File: src/rtl/pulse_driver.sv
// pulse_driver: turns one {CmdCnt0, CmdCnt1} command into CmdCnt0 plain En pulses
// followed by GROUP*CmdCnt1 Slt=1 pulses, then a one-cycle Done. Option macro: PULSE_GAP_EN.
module pulse_driver #(
   parameter int W     = 16,
   parameter int GROUP = 4
) (
   input  logic         Clk,
   input  logic         Reset,
   input  logic         CmdValid,
   output logic         CmdReady,
   input  logic [W-1:0] CmdCnt0,
   input  logic [W-1:0] CmdCnt1,
   output logic         En,
   output logic         Slt,
   output logic         Busy,
   output logic         Done,
   output logic [1:0]   DbgState
);

   // Sized so GROUP*CmdCnt1 never truncates, even for an all-ones CmdCnt1.
   localparam int CW = W + $clog2(GROUP);

   typedef enum logic [1:0] {
      IDLE  = 2'd0,
      SEND0 = 2'd1,
      SEND1 = 2'd2,
      FIN   = 2'd3
   } state_t;

   state_t        state = IDLE;
   state_t        state_nxt;
   logic [W-1:0]  rem0 = '0;
   logic [W-1:0]  rem0_nxt;
   logic [CW-1:0] rem1 = '0;
   logic [CW-1:0] rem1_nxt;
   logic          en_q   = 1'b0;
   logic          slt_q  = 1'b0;
   logic          busy_q = 1'b0;
   logic          done_q = 1'b0;
   logic          step;
   logic          pause_nxt;
   logic          send_nxt;

   // step: this cycle ends one pulse slot; pause_nxt: next cycle is an En=0 gap.
`ifdef PULSE_GAP_EN
   logic gap = 1'b0;
   logic gap_nxt;

   always_comb begin
      gap_nxt = ((state == SEND0) || (state == SEND1)) && !gap;
   end

   always_ff @(posedge Clk) begin
      if (Reset) gap <= 1'b0;
      else       gap <= gap_nxt;
   end

   assign step      = gap;
   assign pause_nxt = gap_nxt;
`else
   assign step      = 1'b1;
   assign pause_nxt = 1'b0;
`endif

   // Handshake: a command is taken on a posedge where CmdValid && CmdReady;
   // CmdReady is high only in IDLE and CmdValid alone never changes state.
   always_comb begin
      state_nxt = state;
      rem0_nxt  = rem0;
      rem1_nxt  = rem1;
      case (state)
         IDLE: begin
            if (CmdValid) begin
               rem0_nxt = CmdCnt0;
               rem1_nxt = CW'(CmdCnt1) * CW'(GROUP);
               if (CmdCnt0 != '0)      state_nxt = SEND0;
               else if (CmdCnt1 != '0) state_nxt = SEND1;
               else                    state_nxt = FIN;
            end
         end
         SEND0: begin
            if (step) begin
               if (rem0 == W'(1)) begin
                  rem0_nxt  = '0;
                  state_nxt = (rem1 != '0) ? SEND1 : FIN;
               end else begin
                  rem0_nxt = rem0 - W'(1);
               end
            end
         end
         SEND1: begin
            if (step) begin
               if (rem1 == CW'(1)) begin
                  rem1_nxt  = '0;
                  state_nxt = FIN;
               end else begin
                  rem1_nxt = rem1 - CW'(1);
               end
            end
         end
         FIN: begin
            state_nxt = IDLE;
         end
         default: begin
            state_nxt = IDLE;
         end
      endcase
   end

   assign send_nxt = (state_nxt == SEND0) || (state_nxt == SEND1);

   always_ff @(posedge Clk) begin
      if (Reset) begin
         state  <= IDLE;
         rem0   <= '0;
         rem1   <= '0;
         en_q   <= 1'b0;
         slt_q  <= 1'b0;
         busy_q <= 1'b0;
         done_q <= 1'b0;
      end else begin
         state  <= state_nxt;
         rem0   <= rem0_nxt;
         rem1   <= rem1_nxt;
         en_q   <= send_nxt && !pause_nxt;
         slt_q  <= (state_nxt == SEND1) && !pause_nxt;
         busy_q <= (state_nxt != IDLE);
         done_q <= (state_nxt == FIN);
      end
   end

   assign CmdReady = (state == IDLE);
   assign En       = en_q;
   assign Slt      = slt_q;
   assign Busy     = busy_q;
   assign Done     = done_q;
   assign DbgState = state;

endmodule

File: config.mk
export PLATFORM = asap7
export DESIGN_NAME = pulse_driver
export DESIGN_NICKNAME = d
export VERILOG_FILES = /design/src/rtl/pulse_driver.sv
export SDC_FILE = /design/constraint.sdc
export NUM_CORES = 1
export LEC_CHECK = 0
export BUFFER_PORTS_ARGS = -buffer_cell BUFx2_ASAP7_75t_R
export CORE_ASPECT_RATIO = 1.4
export CORE_UTILIZATION = 58
export CORNER = TC
export DETAILED_ROUTE_END_ITERATION = 6
export GPL_TIMING_DRIVEN = 0
export PLACE_DENSITY = 0.92
export SETUP_SLACK_MARGIN = 30.0
export SLEW_MARGIN = 20
export SYNTH_ARGS = -nofsm -noshare
export SYNTH_HDL_FRONTEND = slang
export SYNTH_SLANG_ARGS = --single-unit
File: constraint.sdc
# times in ps, capacitances in fF
create_clock -name Clk -period 310 [get_ports Clk]
set_input_delay 31 -clock Clk [delete_from_list [all_inputs] [get_ports Clk]]
set_output_delay 31 -clock Clk [all_outputs]
set_load 2 [all_outputs]
---- Yosys cells after proc, flatten, opt, wreduce, memory -nomap -nowiden ----
Index checks and enable logic that the tools add are counted.
storage, ports and cells
  bits in read-only memories .............. 0
  word-level logic and storage cells ...... 41
  register bits ........................... 40
  output and inout bits ................... 7
  memories kept ........................... 0
  memory bits (writable) .................. 0
  latch bits .............................. 0
  input bits .............................. 35
operators by class
  mux-type cells .......................... 13
  shift-type cells ........................ 0
  add/subtract/negate cells ............... 2
  magnitude comparators ................... 0
  multiply operators ...................... 0
  reductions and logical operators ........ 10
  equality and inequality tests ........... 9
  bitwise operators ....................... 0
  div/mod/pow operators ................... 0
operators with widths
  kind                                                  number
  two-way mux 18 bit                                    2
  one-hot mux 18 bit (2 select lines)                   1
  two-way mux 16 bit                                    2
  one-hot mux 16 bit (2 select lines)                   1
  nonzero test 16 bit                                   2
  equality test 18 x 1 -> 1 bit, second input constant  1
  nonzero test 18 bit                                   1
  subtractor 18 x 1 -> 18 bit, second input constant    1
  equality test 16 x 1 -> 1 bit, second input constant  1
  subtractor 16 x 1 -> 16 bit, second input constant    1
  equality test 2 bit, second input constant            4
  two-way mux 2 bit                                     4
  one-hot mux 2 bit (4 select lines)                    1
  nonzero test 2 bit                                    3
  equality test 2 x 1 -> 1 bit, second input constant   2
  AND reduction 2 bit                                   2
  logical NOT 2 bit                                     1
  two-way mux 1 bit                                     2
  != test 2 bit, second input constant                  1
  logical OR 1 bit                                      1

---- Logic depth before layout (Yosys ltp) ----
Gate-level depths: netlist of the first run.
  word-level depth ........................ 7
  mapped depth ............................ 9
  depth with buffers taken out ............ 6

---- Worst setup path after synthesis of the first run ----
OpenSTA, ideal clock, no wires.
  kind .................................... register to register
  start ................................... reg rem0[2]
  end ..................................... reg rem0[15]
  path buffers ............................ 0
  stages on the path, launching flop included .. 7
  setup time .............................. 6.8 ps
  data arrival time ....................... 270.2 ps
  data required time ...................... 303.2 ps
  clock period less this slack ............ 277.0 ps
  slack ................................... 33.0 ps
  cells stage by stage .................... DFFHQNx1 > AND4x2 > AND4x2 > NAND2x2 > OR5x1 > OA21x2 > OA211x2
on the way
  cells in the longest elaborated chain, start to end .. 3
  elaborated cells on any way between the ends .. 4
  those cells by class .................... add/sub (1); eq/ne (1); mux (2)
RTL lines
  what                                                                          line    RTL
  start, declared                                                               32      logic [W-1:0] rem0 = '0;
  start signal, assigned                                                        123     rem0 <= rem0_nxt;
  subtractor 16 x 1 -> 16 bit or equality test 16 x 1 -> 1 bit (tied branches)  87, 83
  two-way mux 16 bit (*)                                                        83      if (rem0 == W'(1)) begin
  one-hot mux 16 bit (2 select lines) (*)                                       71      case (state)
Mark *: on every way between the ends. The rest lies on a longest branch, timed or not.
A chain may end at the register's enable or synchronous reset.

---- Worst setup path in the final report of the first run ----
  start ................................... reg rem1[2]
  end ..................................... reg rem1[13]
on the way
  cells in the longest elaborated chain, start to end .. 3
  elaborated cells on any way between the ends .. 4
  those cells by class .................... add/sub (1); eq/ne (1); mux (2)
RTL lines
  what                                                                          line    RTL
  start, declared                                                               34      logic [CW-1:0] rem1 = '0;
  start signal, assigned                                                        124     rem1 <= rem1_nxt;
  subtractor 18 x 1 -> 18 bit or equality test 18 x 1 -> 1 bit (tied branches)  97, 93
  two-way mux 18 bit (*)                                                        93      if (rem1 == CW'(1)) begin
  one-hot mux 18 bit (2 select lines) (*)                                       71
Marked as above.

==> impl_metrics.tcl, run 1 <==
set metrics [dict create \
    status "complete, no violations" \
    portBuffers 40 \
    setup-violations-final 0 \
    fin_setup_tns_ps 0 \
    cp_max_fo 7 \
    rr_worst_depth 6 \
    crit_type "flip-flop to flip-flop" \
    placementRows 34 \
    syn_inst 315 \
    max_freq_ghz 3.537 \
    r2r_slack_ps 27 \
    worstHoldPathType "primary input to flip-flop" \
    gr-usage-all-layers_pct 10.71 \
    synth_fp_nets 350 \
    ys_seq_elements 40 \
    ant_nets 0 \
    core_area_um2 61.97 \
    pwr-share-seq_pct 45.1 \
    grt_max_degree 13 \
    postSynthAreaPerCell_um2 0.1189 \
    start_util_pct 60.45 \
    slowest_stage "DFFHQNx1" \
    ys.warnings.count 1 \
    drv_slew 0 \
    required_ps 352 \
    drtIter0Drc 74 \
    dpl.hpwl_um 643 \
    max_cap_violations 0 \
    wire_per_inst_um 1.989 \
    ys_types 36 \
    synthArstFlopShare_pct 0 \
    dieArea_um2 101.2 \
    cts_buffers 5 \
    fin_worst_skew_ps 5.896 \
    power_density_nw_per_um2 9040 \
    htreeDepth 2 \
    path_cells "AND4x2, AND3x1, AND3x1, AND3x1, AO21x1, AO32x1" \
    crit_top_cell "AND3x1" \
    gp_congestion 0.5693 \
    fin_crit_ps 282.7 \
    tightest_slew_ps 77.52 \
    grt_pass1_vias 3120 \
    drive_above_1_share_pct 38.30 \
    vias_per_cell 7.473 \
    critical_path.max_stage_delay_ps 69 \
    start_kind "flip-flop" \
    finalCritPeriodShare_pct 91.21 \
    vias 3318 \
    power.switching_w 0.0001325 \
    synth_ff_type "DFFHQNx1" \
    rsz0062_at_grt "true" \
    clockPowerShare_pct 21.5 \
    r2r_start "rem1[2]" \
    endpoint "rem1[13]" \
    syn_to_final_growth_pct 18.84 \
    cts.sink_count 40 \
    routed_wl_um 883 \
    relSlewSlack_pct 75.78 \
    cp-end-kind "flip-flop" \
    die_h_um 11.51 \
    reg2reg_to "rem1[13]" \
    drt_first_pass_iters 4 \
    seq_area_frac_synth_pct 31.14 \
    clockBufferDepth 2 \
    p_int_w 0.0002699 \
    hold_viol 0 \
    io_pins 42 \
    die_width_um 8.791 \
    cts_root_buf "BUFx2" \
    tritoncts "done" \
    ir_worst_vdd_mv 1.968 \
    clkTransAtPathRegs_ps 40 \
    overflow 0 \
    antennaDiodeCount 0 \
    clk_latency_ps 56 \
    pwr-share-comb_pct 33.4 \
    synth_area_um2 37.46 \
    p_leak_nw 36.60 \
    drc_errors 0 \
    arrival_ps 325 \
    startpoint "rem1[2]" \
    swShare_pct 32.93 \
    grt_pass1_wl_um 1398 \
    holdWs_ps 7.368 \
    fin_nets 410 \
]
[metrics by stage]
step / utilization (%) / power [W] / std cells / cell area (um2) / setup slack, ps
final: 71.84 / 0.0004024 / 444 / 44.51 / 27.26
after global routing: 71.84 / 0.0004120 / 444 / 44.51 / 22.63
after CTS: 70.54 / 0.0003948 / 438 / 43.71 / 24.30
after detailed placement: 68.35 / 0.0003101 / 423 / 42.35 / 15.75
after global placement: 68.35 / 0.0003084 / 423 / 42.35 / 14.90
after floorplan: - / 0.0002870 / 315 / 37.46 / 33.01
[layer usage]
layer	GRT usage (%)	vias to the layer above	wire length, um
M6	0	0	0
M3	23.78	295	477
M1	-	1266	-
M4	3.182	36	105
M7	0	-	0
M5	4.012	0	34
M2	20.81	1721	267
[sequential cells by signal, indices dropped and copies added, names as in the netlist]
name      cells
Busy          1
DbgState      2
Done          1
En            1
Slt           1
rem0         16
rem1         18
[cell usage after synthesis (4+ instances only)]
cell      instances  share of area [%]
OA211x2           9                2.8
OA21x2           17                4.6
BUFx2            15                2.9
AND3x1           19                4.4
OAI21x1          12                3.7
NAND2x1          15                3.5
OAI22x1           7                2.7
OR4x1             7                1.9
AND4x1           10                2.7
AOI22x1           4                1.6
AO32x1            9                2.8
DFFHQNx1         40                 31
NOR2x1            8                1.9
AND2x2           18                4.2
INVx1            47                5.5
AO21x1           31                7.2
AO221x1          12                4.7
AND4x2            4                1.2
OR3x1             4               0.93
[how the worst min path moves through the flow]
stage | startpoint | endpoint | slack [ps] | cells after the start
after floorplan | CmdCnt1[15] | rem1[17] | 44 | 2
after global placement | CmdCnt1[15] | rem1[17] | 65 | 3
after detailed placement | CmdCnt1[15] | rem1[17] | 66 | 3
after CTS | CmdCnt1[4] | rem1[6] | 7 | 4
after global routing | CmdCnt1[4] | rem1[6] | 5 | 4
final | CmdCnt1[4] | rem1[6] | 7 | 4
[cell type report]
class / instances / area (um2)
fill: 315 / 17.45
clock buffer: 7 / 0.6415
inverter: 49 / 2.172
multi-input combinational: 207 / 22.29
timing repair buffer: 53 / 4.039
clock inverter: 1 / 0.07290
sequential: 40 / 11.68
buffer: 19 / 1.633
tap: 68 / 1.983
[worst max-delay path, delay by kind of cell (launching register included)]
kind / cells / cell delay, ps
simple gates: 4 / 160
flops: 1 / 69
compound gates: 2 / 39
[power by group through the flow]
stage          combinational (W)  sequential [W]   clock, W
2_1_floorplan          0.0000998        0.000187          0
3_3_place_gp            0.000120        0.000189          0
3_5_place_dp            0.000121        0.000189          0
4_1_cts                 0.000126        0.000181  0.0000871
5_1_grt                 0.000139        0.000182  0.0000909
6_report                0.000134        0.000181  0.0000866
[timing repair]
item                                   in CTS  in global routing
setup buffers                               6                  6
setup endpoints to repair                  12                 22
resized for setup                           3                 10
hold buffers                                1                  0
endpoints found under the hold margin       1                  0
pin swaps                                   1                  6
[logic make-up after synthesis]
logic type      count (synthesis)  synth area share (%)
buf+inv                        68                 9.731
flops                          40                 31.14
simple gates                   95                 24.06
compound gates                111                 34.64
xor+xnor                        1                0.4282
[placed cells by master, fill, tap and decap left out, drive strengths merged]
cell type  count
AND2          18
AND3          19
AND4          14
AND5           3
AO21          31
AO211          1
AO22           1
AO221         13
AO32           9
AOI21          2
AOI22          4
AOI221         2
BUF           79
DFFHQN        40
INV           50
NAND2         16
NAND3          1
NOR2           8
OA21          17
OA211          9
OA22           2
OA31           1
OAI21         12
OAI22          7
OR2            1
OR3            4
OR4            8
OR5            3
XOR2           1
No activity file was read; power rests on OpenSTA's default activity.
==> run 2, diff against run 1 <==
CTS_BUF_LIST = BUFx16f_ASAP7_75t_R   (was default)
SETUP_SLACK_MARGIN = default   (was 30.0)
==> impl_metrics.tcl, run 2 (synthesis gave the netlist of run 1 again) <==
set metrics [dict create \
    crit_top_cell "AND4x2" \
    grt_max_degree 13 \
    start_util_pct 60.45 \
    hp-start "CmdCnt1[15]" \
    max_freq_ghz 3.386 \
    cts_resized 0 \
    vias_per_cell 7.529 \
    drtIter0Drc 75 \
    start_kind "flip-flop" \
    r2r_start "rem0[0]" \
    clockPowerShare_pct 36.6 \
    wire_per_inst_um 1.993 \
    grt_pass1_vias 3094 \
    path_delay_family "simple AND/OR/NAND/NOR gates" \
    overflow 0 \
    arrival_ps 331 \
    htreeDepth 2 \
    drv_slew 0 \
    cp_max_fo 8 \
    critical_path.max_stage_delay_ps 65 \
    setup-violations-final 0 \
    fillers 326 \
    fin_worst_skew_ps 2.879 \
    ir_worst_vdd_mv 4.014 \
    path_cells "AND4x2, AND4x2, NAND2x2, OR5x1, OA21x2, OA211x2" \
    power_density_nw_per_um2 11050 \
    fin_crit_ps 295.3 \
    status "complete, no violations" \
    finalCritPeriodShare_pct 95.26 \
    gp_congestion 0.5693 \
    ctsHoldBuffers 0 \
    syn_to_final_growth_pct 17.83 \
    pwr-share-comb_pct 25.2 \
    hold_viol 0 \
    portBuffers 40 \
    slowest_stage "DFFHQNx1" \
    die_width_um 8.791 \
    tightest_slew_ps 74.06 \
    fin_setup_tns_ps 0 \
    swShare_pct 29.16 \
    drt_first_pass_iters 4 \
    cp-end-kind "flip-flop" \
    min_delay_path_depth 3 \
    grt_pass1_wl_um 1398 \
    tritoncts "done" \
    largest-register "rem1" \
    mostFrequentLayoutCells "BUFx2, INVx1, DFFHQNx1" \
    fin_nets 397 \
    clk_latency_ps 41 \
    path_depth 6 \
    rsz0062_at_grt "false" \
    crit_type "flip-flop to flip-flop" \
    antennaDiodeCount 0 \
    die_h_um 11.51 \
    holdWs_ps 21.77 \
    cts_setup_buffers 0 \
    routed_wl_um 859 \
    vias 3245 \
    startpoint "rem0[0]" \
    p_int_w 0.0003455 \
    drive_above_1_share_pct 34.44 \
    pwr-share-seq_pct 38.1 \
    dieArea_um2 101.2 \
    crit_buf_inv 0 \
    gr-usage-all-layers_pct 10.65 \
    p_leak_nw 35.97 \
    rr_worst_depth 6 \
    cts.sink_count 40 \
    clockBufferDepth 2 \
    io_pins 42 \
    mostFrequentLayoutCell "BUFx2" \
    max_cap_violations 0 \
    cts_root_buf "BUFx16f" \
    relSlewSlack_pct 76.85 \
    power.switching_w 0.0001422 \
    cts_buffers 5 \
    ant_nets 0 \
    drc_errors 0 \
    clkTransAtPathRegs_ps 11 \
    required_ps 346 \
    core_area_um2 61.97 \
    dpl.hpwl_um 643 \
    placementRows 34 \
    worstHoldPathType "primary input to flip-flop" \
    largest_reg_flops 18 \
]
==> run 2: changes by cell type in the layout (fill, tap and decap cells not counted), sizes merged <==
cell	delta
BUF	-15
INV	+2
==> run 2: worst paths after layout <==
kind / to / slack [ps]
worst max-delay path: rem0[15] / 15
worst min register to register: rem1[14] / 68
worst min-delay path: rem1[17] / 22
worst max register to register: rem0[15] / 15
==> run 2: worst reg2reg max path, delay by kind of cell, from the launching register on <==
kind               cells  stage delay [ps]
AOI/OAI and AO/OA      2               50
DFF                    1               65
and+or+nand+nor        4              175
==> run 2: metrics by stage <==
step           util [%]  total power, W  std cells  area, um2  setup slack [ps]
2_1_floorplan         -       0.0002870        315      37.46             33.01
4_1_cts           71.22       0.0004863        431      44.13             17.80
3_3_place_gp      68.35       0.0003084        423      42.35             14.90
3_5_place_dp      68.35       0.0003101        423      42.35             15.75
6_report          71.22       0.0004877        431      44.13             14.70
5_1_grt           71.22       0.0004974        431      44.13             9.546
==> run 2: power groups by stage <==
| stage | Combinational (W) | Sequential, W | Clock, W |
|---|---|---|---|
| floorplan | 0.0000998 | 0.000187 | 0 |
| global placement | 0.000120 | 0.000189 | 0 |
| detailed placement | 0.000121 | 0.000189 | 0 |
| CTS | 0.000122 | 0.000186 | 0.000179 |
| global route | 0.000128 | 0.000187 | 0.000183 |
| finish | 0.000123 | 0.000186 | 0.000179 |
==> run 2: per-layer routing <==
layer / vias to the layer above / global-route usage (%) / wire length, um
M6: 0 / 0 / 0
M2: 1710 / 21.13 / 270
M7: - / 0 / 0
M3: 262 / 23.72 / 462
M5: 0 / 3.391 / 30
M1: 1240 / - / -
M4: 33 / 3.142 / 96
==> run 2: final cells by class <==
class | count | area, um2 | area share [%]
timing repair buffer | 40 | 2.916 | 6.607
inverter | 49 | 2.172 | 4.922
tap | 68 | 1.983 | 4.493
clock buffer | 5 | 1.604 | 3.634
buffer | 19 | 1.473 | 3.337
clock inverter | 3 | 0.1750 | 0.3964
sequential | 40 | 11.66 | 26.43
multi-input combinational | 207 | 22.15 | 50.18
==> run 3, diff against run 2 <==
HOLD_SLACK_MARGIN = 8.0   (was default)
MAX_ROUTING_LAYER = M5   (was default)
==> impl_metrics.tcl, run 3 (synthesis gave the netlist of run 1 again) <==
set metrics [dict create \
    status "complete, no violations" \
    clockBufferDepth 2 \
    dp.cells 423 \
    worstHoldPathType "primary input to flip-flop" \
    tritoncts "done" \
    largest-register "rem1" \
    drv_slew 0 \
    rr_worst_depth 6 \
    io_pins 42 \
    start_kind "flip-flop" \
    use_m3_pct 23.85 \
    cts.sink_count 40 \
    start_util_pct 60.45 \
    rsz0062_at_grt "false" \
    fin_worst_skew_ps 2.409 \
    cts_root_buf "BUFx16f" \
    drt_first_pass_iters 5 \
    die_width_um 8.791 \
    gp_congestion 0.6023 \
    power_density_nw_per_um2 11040 \
    wire_per_inst_um 2.023 \
    clkTransAtPathRegs_ps 11 \
    vias 3225 \
    die_h_um 11.51 \
    grtUsagem4_pct 2.122 \
    endpoint "rem0[15]" \
    m2_usage_pct 22.13 \
    ir_worst_vdd_mv 3.978 \
    stdcell_count 431 \
    hold_viol 0 \
    required_ps 345 \
    max_freq_ghz 3.394 \
    arrival_ps 330 \
    r2r_slack_ps 15 \
    gr-usage-all-layers_pct 13.92 \
    m3_wirelength_um 473 \
    cts_setup_buffers 0 \
    tightest_slew_ps 75.57 \
    reg2reg_to "rem0[15]" \
    setup-violations-final 0 \
    grt_max_degree 13 \
    grt_pass1_vias 3075 \
    core_area_um2 61.97 \
    syn_to_final_growth_pct 17.83 \
    max_cap_violations 0 \
    drtIter0Drc 43 \
    cp-end-kind "flip-flop" \
    routed_wl_um 872 \
    grt_pass1_wl_um 1399 \
    dieArea_um2 101.2 \
    fin_nets 397 \
    antennaDiodeCount 0 \
    m2Wirelength_um 292 \
    fin_setup_tns_ps 0 \
    p_leak_nw 35.97 \
    cp_max_fo 8 \
    clk_latency_ps 40 \
    vias_per_cell 7.483 \
    ant_nets 0 \
    relSlewSlack_pct 76.38 \
    cts_resized 0 \
    r2r_start "rem0[0]" \
    drive_above_1_share_pct 34.44 \
    ctsHoldBuffers 0 \
    placementRows 34 \
    finalCritPeriodShare_pct 95.03 \
    m4_length_um 75 \
    drc_errors 0 \
    mostFrequentLayoutCell "BUFx2" \
    busiest_layer "M3" \
    overflow 0 \
    portBuffers 40 \
    cts_buffers 5 \
    dpl.hpwl_um 643 \
    largest_reg_flops 18 \
    fin_crit_ps 294.6 \
    startpoint "rem0[0]" \
    htreeDepth 2 \
    crit_type "flip-flop to flip-flop" \
    mostFrequentLayoutCells "BUFx2, INVx1, DFFHQNx1" \
]
run 3: per-stage QoR:
stage / util, % / area, um2 / worst slack [ps] / power (W) / hold WS (ps)
2_1_floorplan: - / 37.46 / 33.01 / 0.0002870 / 44.39
3_3_place_gp: 68.35 / 42.35 / 14.87 / 0.0003084 / 64.77
3_5_place_dp: 68.35 / 42.35 / 15.72 / 0.0003101 / 65.77
4_1_cts: 71.22 / 44.13 / 17.77 / 0.0004863 / 21.83
5_1_grt: 71.22 / 44.13 / 9.359 / 0.0004975 / 23.93
6_report: 71.22 / 44.13 / 15.40 / 0.0004874 / 22.62
run 3: how the worst min path moves through the flow:
stage,start,endpoint,slack (ps),cells after the start
2_1_floorplan,CmdCnt1[15],rem1[17],44,2
4_1_cts,CmdCnt1[15],rem1[17],22,3
3_3_place_gp,CmdCnt1[15],rem1[17],65,3
5_1_grt,CmdCnt1[15],rem1[17],24,3
3_5_place_dp,CmdCnt1[15],rem1[17],66,3
6_report,CmdCnt1[15],rem1[17],23,3
run 3: layer usage:
layer,up-vias,part of all wire [%]
M6,0,0
M7,-,0
M2,1711,33
M3,242,54
M1,1240,-
M4,32,8.6
M5,0,3.4
run 3: area by class of cell:
class	instances	area [um2]
timing repair buffer	40	2.916
buffer	19	1.473
clock inverter	3	0.1750
sequential	40	11.66
clock buffer	5	1.604
inverter	49	2.172
multi-input combinational	207	22.15
fill	326	17.83
tap	68	1.983
run 3: report_power, final:
group	total, W	switching [W]	internal, W
Clock	0.000178	0.0000639	0.000114
Combinational	0.000123	0.0000640	0.0000593
Sequential	0.000186	0.0000138	0.000172
run 3: worst max-delay path, stage by stage, from the launching register on:
cell and delay [ps]:
DFFHQNx1 64, AND4x2 55, AND4x2 53, NAND2x2 16, OR5x1 48, OA21x2 19
OA211x2 31
